--- config.mk ---
export PLATFORM = ihp-sg13g2
export DESIGN_NAME = instr_issuer_flat
export DESIGN_NICKNAME = d
export VERILOG_FILES = /design/src/rtl/instr_issuer_if.sv /design/src/rtl/instr_issuer.sv /design/src/flat_wrapper.sv
export SDC_FILE = /design/constraint.sdc
export NUM_CORES = 1
export LEC_CHECK = 0
export BUFFER_PORTS_ARGS = -buffer_cell sg13g2_buf_4
export CELL_PAD_IN_SITES_DETAIL_PLACEMENT = 1
export CELL_PAD_IN_SITES_GLOBAL_PLACEMENT = 1
export CORE_ASPECT_RATIO = 0.6
export CORE_MARGIN = 20
export CORE_UTILIZATION = 46
export CTS_CLUSTER_SIZE = 5
export DETAILED_ROUTE_END_ITERATION = 10
export GPL_TIMING_DRIVEN = 1
export PLACE_DENSITY = 0.84
export SETUP_SLACK_MARGIN = 0.1
export SYNTH_ARGS = -nofsm -noshare
export SYNTH_HDL_FRONTEND = slang
export SYNTH_SLANG_ARGS = --single-unit
--- constraint.sdc ---
create_clock -name clk -period 4.1 [get_ports clk]
set_clock_uncertainty 0.15 [all_clocks]
set_input_delay 0.205 -clock clk [delete_from_list [all_inputs] [get_ports clk]]
set_output_delay 0.205 -clock clk [all_outputs]
set_load 0.05 [all_outputs]
--- src/rtl/instr_issuer_if.sv ---
// Issuer bus bundle: program-memory read port plus the
// instruction bus driven towards the decoder.
interface instr_issuer_if #(
  parameter int PC_W = 8
);
  logic            pmem_rd_en;
  logic [PC_W-1:0] pmem_addr;
  logic [7:0]      pmem_data;
  logic [7:0]      instr;
  logic            instr_valid;

  modport master (
    output pmem_rd_en,
    output pmem_addr,
    input  pmem_data,
    output instr,
    output instr_valid
  );

  modport slave (
    input  pmem_rd_en,
    input  pmem_addr,
    output pmem_data,
    input  instr,
    input  instr_valid
  );
endinterface

--- src/rtl/instr_issuer.sv ---
// Instruction fetch/issue sequencer: fetches bytes from program
// memory, holds each on the decoder bus, pads with NOP bubbles.
module instr_issuer #(
  parameter int         PC_W      = 8,
  parameter int         ROM_HOLD  = 4,
  parameter int         RMOV_HOLD = 2,
  parameter logic [7:0] NOP_CODE  = 8'h80
) (
  input  logic            clk,
  input  logic            rst,
  input  logic            start,
  input  logic [PC_W-1:0] start_pc,
  input  logic            stall,
  instr_issuer_if.master  bus,
  output logic [PC_W-1:0] pc,
  output logic            busy,
  output logic            halted
);

  localparam int HOLD_MAX =
    (ROM_HOLD > RMOV_HOLD) ? ROM_HOLD : RMOV_HOLD;
  localparam int HOLD_W = $clog2(HOLD_MAX + 1);

  typedef enum logic [2:0] {
    S_IDLE,
    S_FETCH,
    S_LATCH,
    S_ISSUE,
    S_HALT
  } state_t;

  state_t            state_q, state_d;
  logic [PC_W-1:0]   pc_q, pc_d;
  logic [HOLD_W-1:0] hold_q, hold_d;
  logic [HOLD_W-1:0] hold_ld;
  logic [7:0]        ir_q, ir_d;
  logic              rd_en_q, rd_en_d;
  logic [PC_W-1:0]   addr_q, addr_d;
  logic [7:0]        instr_q, instr_d;
  logic              valid_q, valid_d;
  logic              busy_q, busy_d;
  logic              halted_q, halted_d;
  logic              op_rom, op_rmov, op_halt;

  assign op_rom  = bus.pmem_data[7:5] == 3'b001;
  assign op_rmov = bus.pmem_data[7:5] == 3'b010;
  assign op_halt = bus.pmem_data[7:5] == 3'b111;

  always_ff @(posedge clk) begin
    if (rst) begin
      state_q  <= S_IDLE;
      pc_q     <= '0;
      hold_q   <= '0;
      ir_q     <= NOP_CODE;
      rd_en_q  <= 1'b0;
      addr_q   <= '0;
      instr_q  <= NOP_CODE;
      valid_q  <= 1'b0;
      busy_q   <= 1'b0;
      halted_q <= 1'b0;
    end else begin
      state_q  <= state_d;
      pc_q     <= pc_d;
      hold_q   <= hold_d;
      ir_q     <= ir_d;
      rd_en_q  <= rd_en_d;
      addr_q   <= addr_d;
      instr_q  <= instr_d;
      valid_q  <= valid_d;
      busy_q   <= busy_d;
      halted_q <= halted_d;
    end
  end

  always_comb begin
    hold_ld = HOLD_W'(1);
    unique case (1'b1)
      op_rom:  hold_ld = HOLD_W'(ROM_HOLD);
      op_rmov: hold_ld = HOLD_W'(RMOV_HOLD);
      default: hold_ld = HOLD_W'(1);
    endcase
  end

  // A fetch leaves FETCH only once its read strobe has been on the bus.
  always_comb begin
    state_d = state_q;
    pc_d    = pc_q;
    hold_d  = hold_q;
    ir_d    = ir_q;
    unique case (state_q)
      S_IDLE, S_HALT: begin
        if (start) begin
          pc_d    = start_pc;
          state_d = S_FETCH;
        end
      end
      S_FETCH: begin
        if (rd_en_q) state_d = S_LATCH;
      end
      S_LATCH: begin
        ir_d = bus.pmem_data;
        if (op_halt) begin
          state_d = S_HALT;
        end else begin
          hold_d  = hold_ld;
          state_d = S_ISSUE;
        end
      end
      S_ISSUE: begin
        if (!stall) begin
          if (hold_q == HOLD_W'(1)) begin
            pc_d    = pc_q + PC_W'(1);
            state_d = S_FETCH;
          end else begin
            hold_d = hold_q - HOLD_W'(1);
          end
        end
      end
      default: state_d = S_IDLE;
    endcase
  end

  // Leaving ISSUE prefetches at once so only two bubbles separate issues.
  always_comb begin
    rd_en_d  = 1'b0;
    addr_d   = addr_q;
    instr_d  = NOP_CODE;
    valid_d  = 1'b0;
    busy_d   = state_d inside {S_FETCH, S_LATCH, S_ISSUE};
    halted_d = state_d == S_HALT;
    if (state_d == S_FETCH &&
        (state_q == S_ISSUE ||
         (state_q == S_FETCH && !stall))) begin
      rd_en_d = 1'b1;
      addr_d  = pc_d;
    end
    if (state_d == S_ISSUE) begin
      instr_d = ir_d;
      valid_d = 1'b1;
    end
  end

  assign bus.pmem_rd_en  = rd_en_q;
  assign bus.pmem_addr   = addr_q;
  assign bus.instr       = instr_q;
  assign bus.instr_valid = valid_q;
  assign pc              = pc_q;
  assign busy            = busy_q;
  assign halted          = halted_q;

endmodule

--- src/flat_wrapper.sv ---
// flat-port wrapper written by rule: the top's interface ports become plain ports
module instr_issuer_flat 
#(
  parameter int         PC_W      = 8,
  parameter int         ROM_HOLD  = 4,
  parameter int         RMOV_HOLD = 2,
  parameter logic [7:0] NOP_CODE  = 8'h80
)
  (clk, rst, start, start_pc, stall, pc, busy, halted, bus_pmem_rd_en, bus_pmem_addr, bus_pmem_data, bus_instr, bus_instr_valid);
  instr_issuer_if #(.PC_W(PC_W)) bus_i ();
  input  logic clk;
  input  logic rst;
  input  logic start;
  input  logic [PC_W-1:0] start_pc;
  input  logic stall;
  output logic [PC_W-1:0] pc;
  output logic busy;
  output logic halted;
  output wire logic [$bits(bus_i.pmem_rd_en)-1:0] bus_pmem_rd_en;
  output wire logic [$bits(bus_i.pmem_addr)-1:0] bus_pmem_addr;
  input wire logic [$bits(bus_i.pmem_data)-1:0] bus_pmem_data;
  output wire logic [$bits(bus_i.instr)-1:0] bus_instr;
  output wire logic [$bits(bus_i.instr_valid)-1:0] bus_instr_valid;
  assign bus_pmem_rd_en = bus_i.pmem_rd_en;
  assign bus_pmem_addr = bus_i.pmem_addr;
  assign bus_i.pmem_data = bus_pmem_data;
  assign bus_instr = bus_i.instr;
  assign bus_instr_valid = bus_i.instr_valid;
  instr_issuer #(.PC_W(PC_W), .ROM_HOLD(ROM_HOLD), .RMOV_HOLD(RMOV_HOLD), .NOP_CODE(NOP_CODE)) u_core (.clk(clk), .rst(rst), .start(start), .start_pc(start_pc), .stall(stall), .bus(bus_i), .pc(pc), .busy(busy), .halted(halted));
endmodule
== Word level (Yosys, flattened, before mapping) ==
Cells that the tools add are included.
W data, S select, Z words.
Word-level totals
  bits in registers: 42
  input bits: 20
  logic and storage cells: 56
Operators by class
  add/subtract/negate cells: 2
  eq/ne operators: 15
  mux-type cells: 18
  bitwise logic cells: 1
  reduce and logical (&&, ||, !) cells: 10
Operator list (number)
  $mux W8: 4
  $mux W3: 8
  $pmux W8 S2: 1
  $eq A3 B2 Y1 const B: 5
  $eq A3 B1 Y1 const B: 4
  $pmux W3 S2: 2
  $pmux W3 S4: 1
  $eq A3 B3 Y1 const B: 3
  $add A8 B1 Y8 const B: 1
  $ne A2 B2 Y1 const B: 3
  $reduce_and A4 Y1: 1
  $reduce_or A2 Y1: 2
  $logic_not A3 Y1: 1
  $reduce_bool A3 Y1: 1
  $sub A3 B1 Y3 const B: 1
  $logic_and A1 B1 Y1: 2
  $mux W1: 2
  $reduce_bool A2 Y1: 1
  $logic_not A1 Y1: 1
  $logic_or A1 B1 Y1: 1
  $not A1 Y1: 1

== Longest topological paths before layout ==
Gate-level depths: netlist of the first run.
  depth after elaboration: 7
  gate-level depth with buffers: 7

== Least setup slack after synthesis of the first run ==
Ideal clock, no wire load.
  path kind: reg-to-reg
  from: reg u_core.halted (netlist name)
  to: reg u_core.addr_q[6] (netlist: u_core.bus.pmem_addr[6])
  setup time: 0.123 ns
  data arrival time: 1.178 ns
  path slack: 2.649 ns
  stages on the path, launching flop included: 7
  path buffers: 1
  period minus slack after synthesis: 1.451 ns
  cell sequence: dfrbpq_1 nand2b_1 nor3_2 nor4_2 buf_8 o21ai_1 a21oi_2
RTL lines
  to (signal assigned): line instr_issuer.sv:67  | addr_q <= addr_d;
  to (decl): line instr_issuer.sv:38  | logic [PC_W-1:0] addr_q, addr_d;

==> results of run 1 <==
[metrics by stage]
| stage | instances | hold slack (ps) | worst slack (ps) | total power [mW] | area, um^2 |
|---|---|---|---|---|---|
| finish | 315 | 13.8 | 2290 | 0.838 | 4750 |
| global route | 315 | 2.79 | 2170 | 0.869 | 4750 |
| CTS | 314 | 0.0885 | 2320 | 0.843 | 4730 |
| detailed placement | 296 | 147 | 2390 | 0.660 | 4530 |
| global placement | 296 | 141 | 2460 | 0.658 | 4530 |
| floorplan | 245 | 114 | 2650 | 0.626 | 3880 |
[per-layer routing]
metal	GRT usage (%)	up-vias
Metal1	-	930
Metal2	16.4	814
Metal3	11.2	14
Metal4	0	0
Metal5	0	-
[final timing paths]
path                                       start                       to  slack [ps]  depth (start not counted)
worst max-delay path               u_core.halted  u_core.bus.pmem_addr[1]        2290                          7
worst min-delay path            bus_pmem_data[1]           u_core.ir_q[1]          10                          3
worst max register to register     u_core.halted  u_core.bus.pmem_addr[1]        2290                          7
worst min register to register    u_core.ir_q[1]           u_core.ir_q[1]         150                          2
[final cells by class]
cell class	instances	share of cell area, %
Sequential cell	41	42.3
Multi-Input combinational cell	148	29.7
Timing Repair Buffer	62	17.2
Tie cell	41	6.27
Clock buffer	9	2.75
Inverter	7	0.879
Clock inverter	7	0.803
[timing repair]
item,in CTS,in global routing
hold endpoints to repair,2,1
hold buffers,2,1
endpoints found under the setup margin,0,0
gates resized for setup,0,0
[power groups by stage]
stage	clock network, mW	registers (mW)	logic, mW
after global routing	0.205	0.565	0.0994
final	0.182	0.564	0.0914
after detailed placement	0	0.571	0.0890
after global placement	0	0.571	0.0874
after CTS	0.188	0.564	0.0910
after floorplan	0	0.589	0.0368
[cell usage after synthesis, drive strengths merged, types with 3 or more instances]
library cell  count
nand3             3
a221oi            8
a21oi            25
o21ai            17
nor2b            14
nor2             23
dfrbpq           41
nand2            21
nand2b            7
a22oi             3
buf               8
nor4              7
nand4             3
inv               7
nor3              4
[cell families (layout without fill, tap and decap cells)]
kind of cell / Yosys count / after routing
AO/OA/AOI/OAI: 54 / 54
XOR/XNOR: 1 / 1
buffers and inverters: 15 / 85
multiplexers: 1 / 1
flip-flops: 41 / 41
AND/OR/NAND/NOR: 92 / 92
other: 1 / 41
[state kept, by name (all words and copies together) (netlist names)]
name / count
u_core.bus.instr_valid: 1
u_core.halted: 1
u_core.bus.pmem_rd_en: 1
u_core.busy: 1
u_core.state_q: 2
u_core.hold_q: 3
u_core.bus.pmem_addr: 8
u_core.ir_q: 8
u_core.bus.instr: 8
u_core.pc: 8
[worst max-delay path, delay by kind of cell (launching register included)]
kind                   cells  cell delay [ps]
AO/OA/AOI/OAI              3              310
buffers and inverters      2              450
flip-flops                 1              250
AND/OR/NAND/NOR            2              520
==> flow_metrics.tcl, run 1 <==
set metrics [dict create \
    status "finished clean" \
    intPower_mw 0.677 \
    synthXorXnorAreaFrac_pct 0.404 \
    ant_nets 0 \
    ctsHtreeMaxLevel 3 \
    synth_mux_area_share_pct 0.505 \
    min_path_type "in -> reg" \
    swShare_pct 19.2 \
    yosys.area_share.simple_pct 23.1 \
    grt_pass1_vias 1917 \
    power_density_nw_per_um2 177 \
    ys_types 35 \
    drt-initial-drc-count 77 \
    p_switching_mw 0.161 \
    area_delta_synth_final_pct 32.2 \
    max_slew_margin_pct 86.5 \
    ys_warn_count 1 \
    setup_viol 0 \
    fillers 484 \
    firstDrtPassIters 4 \
    synth_top_area_share_pct 55.9 \
    wl_metal4_um 75 \
    num_vias 1758 \
    synthFlopType "dfrbpq_1" \
    clk_pin_slew_worst_paths_ps 40 \
    portBuffers 47 \
    wl_metal2_um 4140 \
    fin_util_pct 64.9 \
    path_cells "nand3b_1 > buf_1 > a21oi_1 > nor4_2 > buf_1 > o21ai_1 > a21oi_1" \
    maxCapViolations 0 \
    cp-start-kind "flop" \
    ys_seq_area_share_pct 55.9 \
    routed_via_density 5.58 \
    grt_overflow_total 0 \
    fmax_mhz 553 \
    mostFrequentLayoutCells "buf_4, dfrbpq_1, tiehi, a21oi_1" \
    initial_core_util_pct 49.1 \
    clk_latency_ps 240 \
    fanout_violations 0 \
    finalHoldViolations 0 \
    synth_comb_area_leader "simple AND/OR/NAND/NOR gates" \
    drc 0 \
    cts_inserted_buffers 9 \
    die_y_um 108 \
    core_um2 7310 \
    tns_ps 0 \
    cts_tree "done" \
    dr.max_layer_used "Metal4" \
    fp.dieW_um 154 \
    gp_congestion 0.500 \
    grt_antenna_before_repair 0 \
    grt_max_degree 9 \
    synth_compound_area_share_pct 15.3 \
    synth_cells 205 \
    hpwl_um 6150 \
    report.final.slew_viol_count 0 \
    seqCellArea_um2 2010 \
    multi_input_area_um2 1410 \
    avgSynthCellArea_um2 17.5 \
    final_common_cell "buf_4" \
    arrival_ps 1760 \
    combinationalPowerShare_pct 10.9 \
    rsz0062_at_grt "no" \
    finalWorstPathRequiredPeriod_ps 1810 \
    period_share_pct 44.1 \
    grt_util_all_layers_pct 6.75 \
    synth_area_leaders "dfrbpq_1, a21oi_1, o21ai_1, nand2_1, nor2_1" \
    critPathCaptureType "flop" \
    grt_pass1_wl_um 12500 \
    seqPwrFrac_pct 67.3 \
    fp-row-count 17 \
    cts-root-buf "buf_4" \
    clockPowerShare_pct 21.8 \
    n_tap_cell 0 \
    worst_slew_pin_slew_ps 339 \
    synthesis.area_um2 3590 \
    dieArea_um2 16700 \
    drive_gt1_share_pct 20.6 \
    ir_worst_vdd_uv 2130 \
    cts_num_sinks 41 \
    metal3_length_um 3650 \
    ios 48 \
    ys_seq_elements 41 \
    leakage_nw 154 \
    cts_setup_buffers 0 \
    critPathKind "reg -> reg" \
    drt_wl_total_um 7870 \
    critPathMaxStageDelay_ps 320 \
    num_antenna_cells 0 \
    nets 330 \
    synth_largest_area_cell "dfrbpq_1" \
    cts_max_path_buffers 2 \
    critPathMaxFanout 8 \
    cp.required_ps 4050 \
    routedWlPerCell_um 25.0 \
    slowest_stage "nor4_2" \
]
(Power assumes the default switching activity.)
==> run 2, diff against run 1 <==
--- a/config.mk
+++ b/config.mk
@@ -5,16 +5,17 @@
 export SDC_FILE = /design/constraint.sdc
 export NUM_CORES = 1
 export LEC_CHECK = 0
+export ABC_AREA = 1
 export BUFFER_PORTS_ARGS = -buffer_cell sg13g2_buf_4
 export CELL_PAD_IN_SITES_DETAIL_PLACEMENT = 1
 export CELL_PAD_IN_SITES_GLOBAL_PLACEMENT = 1
 export CORE_ASPECT_RATIO = 0.6
 export CORE_MARGIN = 20
-export CORE_UTILIZATION = 46
+export CORE_UTILIZATION = 42
 export CTS_CLUSTER_SIZE = 5
 export DETAILED_ROUTE_END_ITERATION = 10
 export GPL_TIMING_DRIVEN = 1
-export PLACE_DENSITY = 0.84
+export PLACE_DENSITY = 0.79
 export SETUP_SLACK_MARGIN = 0.1
 export SYNTH_ARGS = -nofsm -noshare
 export SYNTH_HDL_FRONTEND = slang
==> constraint.sdc (replaced) <==
create_clock -name clk -period 1.7 [get_ports clk]
set_clock_uncertainty 0.15 [all_clocks]
set_input_delay 0.085 -clock clk [delete_from_list [all_inputs] [get_ports clk]]
set_output_delay 0.085 -clock clk [all_outputs]
set_load 0.05 [all_outputs]
==> flow_metrics.tcl, run 2 <==
set metrics [dict create \
    status "finished clean" \
    drive_gt1_share_pct 20.4 \
    clk_pin_slew_worst_paths_ps 50 \
    die_y_um 111 \
    cts_tree "done" \
    firstDrtPassIters 4 \
    cts_inserted_buffers 9 \
    cp.required_ps 1660 \
    yosys-top-cells-count "dfrbpq_1, nor2_1, a21oi_1" \
    seqPwrFrac_pct 66.6 \
    arrival_ps 1430 \
    fanout_violations 0 \
    report.final.slew_viol_count 0 \
    multi_input_area_um2 1320 \
    maxCapViolations 0 \
    grt_pass1_vias 1953 \
    ys_warn_count 1 \
    num_vias 1736 \
    setup_viol 0 \
    synthFlopType "dfrbpq_1" \
    critPathMaxFanout 5 \
    cts-root-buf "buf_4" \
    max_slew_margin_pct 91.3 \
    min_path_type "in -> reg" \
    clockPowerShare_pct 21.5 \
    synth_cells 226 \
    ys_seq_area_share_pct 56.3 \
    drt-initial-drc-count 61 \
    leakage_nw 190 \
    routedWlPerCell_um 22.6 \
    tns_ps 0 \
    fp.dieW_um 159 \
    synth_top_area_share_pct 56.3 \
    swShare_pct 19.4 \
    dieArea_um2 17700 \
    power_density_nw_per_um2 415 \
    gr-usage-metal3_pct 10.4 \
    clk_latency_ps 230 \
    drt_wl_total_um 7860 \
    worst_slew_pin_slew_ps 218 \
    hpwl_um 6220 \
    num_antenna_cells 0 \
    synth_largest_area_cell "dfrbpq_1" \
    grt-busiest-layer "Metal2" \
    period_share_pct 86.5 \
    fillers 551 \
    ys_seq_elements 41 \
    finalHoldViolations 0 \
    critPathCaptureType "flop" \
    ant_nets 0 \
    core_um2 8070 \
    grt_util_all_layers_pct 6.30 \
    n_tap_cell 0 \
    ys_types 26 \
    fp-row-count 18 \
    post-route-cell-area_um2 4930 \
    p_switching_mw 0.398 \
    grt_max_degree 9 \
    finalWorstPathRequiredPeriod_ps 1470 \
    initial_core_util_pct 44.2 \
    intPower_mw 1.65 \
    nets 363 \
    grt_pass1_wl_um 12500 \
    combinationalPowerShare_pct 12.0 \
    cp-start-kind "primary input" \
    metal4_usage_pct 0 \
    synth_area_leaders "dfrbpq_1, a21oi_1, nor2_1, nand2_1, nor2b_1" \
    grt_overflow_total 0 \
    ir_worst_vdd_uv 5460 \
    mostFrequentLayoutCells "buf_4, dfrbpq_1, tiehi, nor2_1, inv_1" \
    seqCellArea_um2 2010 \
    avgSynthCellArea_um2 15.8 \
    fin_util_pct 61.1 \
    place_area_um2 4550 \
    ctsHtreeMaxLevel 3 \
    grt_antenna_before_repair 0 \
    synthesis.area_um2 3570 \
    portBuffers 47 \
    rsz0062_at_grt "yes" \
    drc 0 \
    ios 48 \
    cts_max_path_buffers 2 \
    yosysMostFrequentCell "dfrbpq_1" \
    fmax_mhz 680 \
    area_delta_synth_final_pct 38.3 \
    critPathKind "in -> reg" \
    whs_ps 10.6 \
    gp_congestion 0.497 \
    routed_via_density 4.99 \
    cts_num_sinks 41 \
    final_common_cell "buf_4" \
    grt_use_metal2_pct 15.5 \
]
-- run 2: repair_timing --
item,CTS,global route
hold buffers,11,0
gates resized for setup,0,0
endpoints found under the setup margin,0,15
endpoints found under the hold margin,22,0
setup buffers,0,5
-- run 2: final timing paths --
kind / from / end / slack (ps) / cells past startpoint
hold reg to reg: u_core.bus.pmem_addr[0] / u_core.bus.pmem_addr[0] / 160 / 2
setup / recovery: bus_pmem_data[5] / u_core.bus.pmem_addr[2] / 230 / 11
setup reg to reg: u_core.state_q[0] / u_core.bus.pmem_addr[2] / 240 / 10
hold / removal: start_pc[7] / u_core.pc[7] / 10 / 4
-- run 2: per-layer routing --
metal | part of all wire (%) | vias to the layer above | routed length (um)
Metal1 | - | 957 | -
Metal2 | 54 | 765 | 4210
Metal3 | 46 | 14 | 3580
Metal4 | 0.88 | 0 | 69
Metal5 | 0 | - | 0
-- run 2: cells by family (layout without fill, tap and decap cells) --
| logic type | after synthesis | in the layout | synth area share (%) |
|---|---|---|---|
| and+or+nand+nor | 102 | 102 | 24.5 |
| other | 1 | 41 | 0.204 |
| buffers and inverters | 36 | 118 | 6.51 |
| xor gates and xnor gates | 1 | 1 | 0.407 |
| AOI/OAI and AO/OA | 45 | 45 | 12.0 |
| DFF | 41 | 41 | 56.3 |
-- run 2: stage by stage --
step | cells | setup WS [ps] | total power [mW]
global placement | 316 | 127 | 1.61
CTS | 343 | 106 | 2.06
floorplan | 266 | 353 | 1.51
global route | 348 | 81.9 | 2.13
detailed placement | 316 | 138 | 1.61
finish | 348 | 229 | 2.05
-- run 2: layout make-up --
type                    count  share of cell area, %
clock buffers               9                   2.65
clock inverters             7                  0.773
inverters                  31                   3.68
multi-input cells         148                   26.7
flip-flops and latches     41                   40.7
tie cells                  41                   6.04
repair buffers             71                   19.4
-- run 2: worst max-delay path, stage by stage --
cell	delay, ps
dlygate4sd3_1	350
buf_4	100
and3_1	150
nor2_1	70
inv_1	50
o21ai_1	90
a21oi_2	110
nand2_2	120
nor2_2	130
a21oi_1	80
a21oi_1	90
-- run 2: power by group through the flow --
| stage | Clock [mW] | Combinational [mW] | Sequential, mW |
|---|---|---|---|
| after CTS | 0.457 | 0.244 | 1.36 |
| after detailed placement | 0 | 0.227 | 1.38 |
| after global placement | 0 | 0.225 | 1.38 |
| final | 0.440 | 0.245 | 1.36 |
| after floorplan | 0 | 0.0843 | 1.43 |
| after global routing | 0.500 | 0.268 | 1.36 |
==> run 3, diff against run 2 <==
--- a/config.mk
+++ b/config.mk
@@ -16,7 +16,7 @@
 export DETAILED_ROUTE_END_ITERATION = 10
 export GPL_TIMING_DRIVEN = 1
 export PLACE_DENSITY = 0.79
-export SETUP_SLACK_MARGIN = 0.1
+export SETUP_SLACK_MARGIN = 0.3
 export SYNTH_ARGS = -nofsm -noshare
 export SYNTH_HDL_FRONTEND = slang
 export SYNTH_SLANG_ARGS = --single-unit
==> flow_metrics.tcl, run 3 (synthesis results as in run 2) <==
set metrics [dict create \
    hold_depth 5 \
    final_common_cell "buf_4" \
    nets 375 \
    fin_cells 360 \
    finalHoldViolations 0 \
    cp-start-kind "flop" \
    gp_congestion 0.497 \
    grt_pass1_wl_um 12600 \
    initial_core_util_pct 44.2 \
    portBuffers 47 \
    core_um2 8070 \
    firstDrtPassIters 4 \
    routedWlPerCell_um 22.5 \
    ir_worst_vdd_uv 5700 \
    drt_wl_total_um 8110 \
    num_antenna_cells 0 \
    ctsHtreeMaxLevel 3 \
    drive_gt1_share_pct 28.6 \
    rsz0062_at_grt "yes" \
    fillers 548 \
    num_vias 1823 \
    fmax_mhz 703 \
    grt_max_degree 9 \
    leakage_nw 177 \
    drc 0 \
    seqCellArea_um2 2020 \
    fp.dieW_um 159 \
    clk_pin_slew_worst_paths_ps 40 \
    r2r_cells 11 \
    max_slew_margin_pct 92.9 \
    grt_antenna_before_repair 0 \
    n_tap_cell 0 \
    cts-root-buf "buf_4" \
    multi_input_area_um2 1370 \
    ant_nets 0 \
    area_delta_synth_final_pct 44.0 \
    critPathCaptureType "flop" \
    grt_pass1_vias 1979 \
    min_path_type "in -> reg" \
    cp.required_ps 1660 \
    cts_inserted_buffers 9 \
    fanout_violations 0 \
    period_share_pct 83.7 \
    fp-row-count 18 \
    cts_num_sinks 41 \
    dp.cells 316 \
    dieArea_um2 17700 \
    worst_slew_pin_slew_ps 177 \
    maxCapViolations 0 \
    setup_viol 0 \
    arrival_ps 1390 \
    critPathKind "reg -> reg" \
    cts_max_path_buffers 2 \
    hpwl_um 6220 \
    die_y_um 111 \
    critPathMaxFanout 4 \
    mostFrequentLayoutCells "buf_4, tiehi, dfrbpq_1, nor2_1, inv_1" \
    report.final.slew_viol_count 0 \
    cts_tree "done" \
    tns_ps 0 \
    status "finished clean" \
    power_density_nw_per_um2 401 \
    drt-initial-drc-count 67 \
    grt_util_all_layers_pct 6.34 \
    fin_util_pct 63.6 \
    routed_via_density 5.06 \
    finalWorstPathRequiredPeriod_ps 1420 \
    clk_latency_ps 230 \
    grt_overflow_total 0 \
    ios 48 \
]
## run 3: cell types whose count changed in the layout (fill, tap and decap cells not counted), sizes merged
cell / change
buf: +12
## run 3: final cells by class
cell class                      count  area share, %
Multi-Input combinational cell    148           26.8
Inverter                           31           3.85
Clock buffer                        9           2.55
Clock inverter                      7          0.742
Tie cell                           41           5.80
Sequential cell                    41           39.3
Timing Repair Buffer               83           21.0
## run 3: final timing paths
| kind | startpoint | end | slack, ps |
|---|---|---|---|
| worst max register to register | u_core.hold_q[0] | u_core.bus.pmem_addr[6] | 280 |
| worst max-delay path | u_core.hold_q[0] | u_core.bus.pmem_addr[6] | 280 |
| worst min register to register | u_core.bus.pmem_addr[0] | u_core.bus.pmem_addr[0] | 160 |
| worst min-delay path | bus_pmem_data[6] | u_core.bus.instr[6] | 10 |
## run 3: metal layers
metal | vias to the layer above | routed length [um] | track usage, %
Metal5 | - | 0 | 0
Metal4 | 0 | 140 | 0
Metal3 | 32 | 3730 | 10.6
Metal2 | 803 | 4230 | 15.4
Metal1 | 988 | - | -
## run 3: worst max-delay path, stage by stage, from the launching register on
cell	delay, ps
dfrbpq_2	210
inv_4	30
nor3_2	100
nand3_1	130
nor3_2	160
buf_2	130
nand3_1	90
nand2_2	60
buf_2	90
a21oi_2	30
nor2b_2	70
a21oi_2	60
## run 3: what timing repair did
action                                 in CTS  in global routing
resized for setup                           9                 23
endpoints found under the hold margin      22                  0
pin swaps                                   6                 12
hold buffers                               11                  0
setup endpoints to repair                  19                 27
setup buffers                               8                  9
## run 3: power by group
part	internal, mW	total, mW	switching [mW]
Clock	0.207	0.439	0.232
Sequential	1.34	1.36	0.0199
Combinational	0.106	0.257	0.151
## run 3: stage by stage
stage	power [mW]	instance area [um^2]	setup slack, ps	hold slack (ps)
after CTS	2.07	4980	286	1.86
final	2.06	5130	277	10.2
after floorplan	1.51	3860	353	75.3
after detailed placement	1.61	4550	138	124
after global routing	2.15	5130	163	7.25
after global placement	1.61	4550	127	126
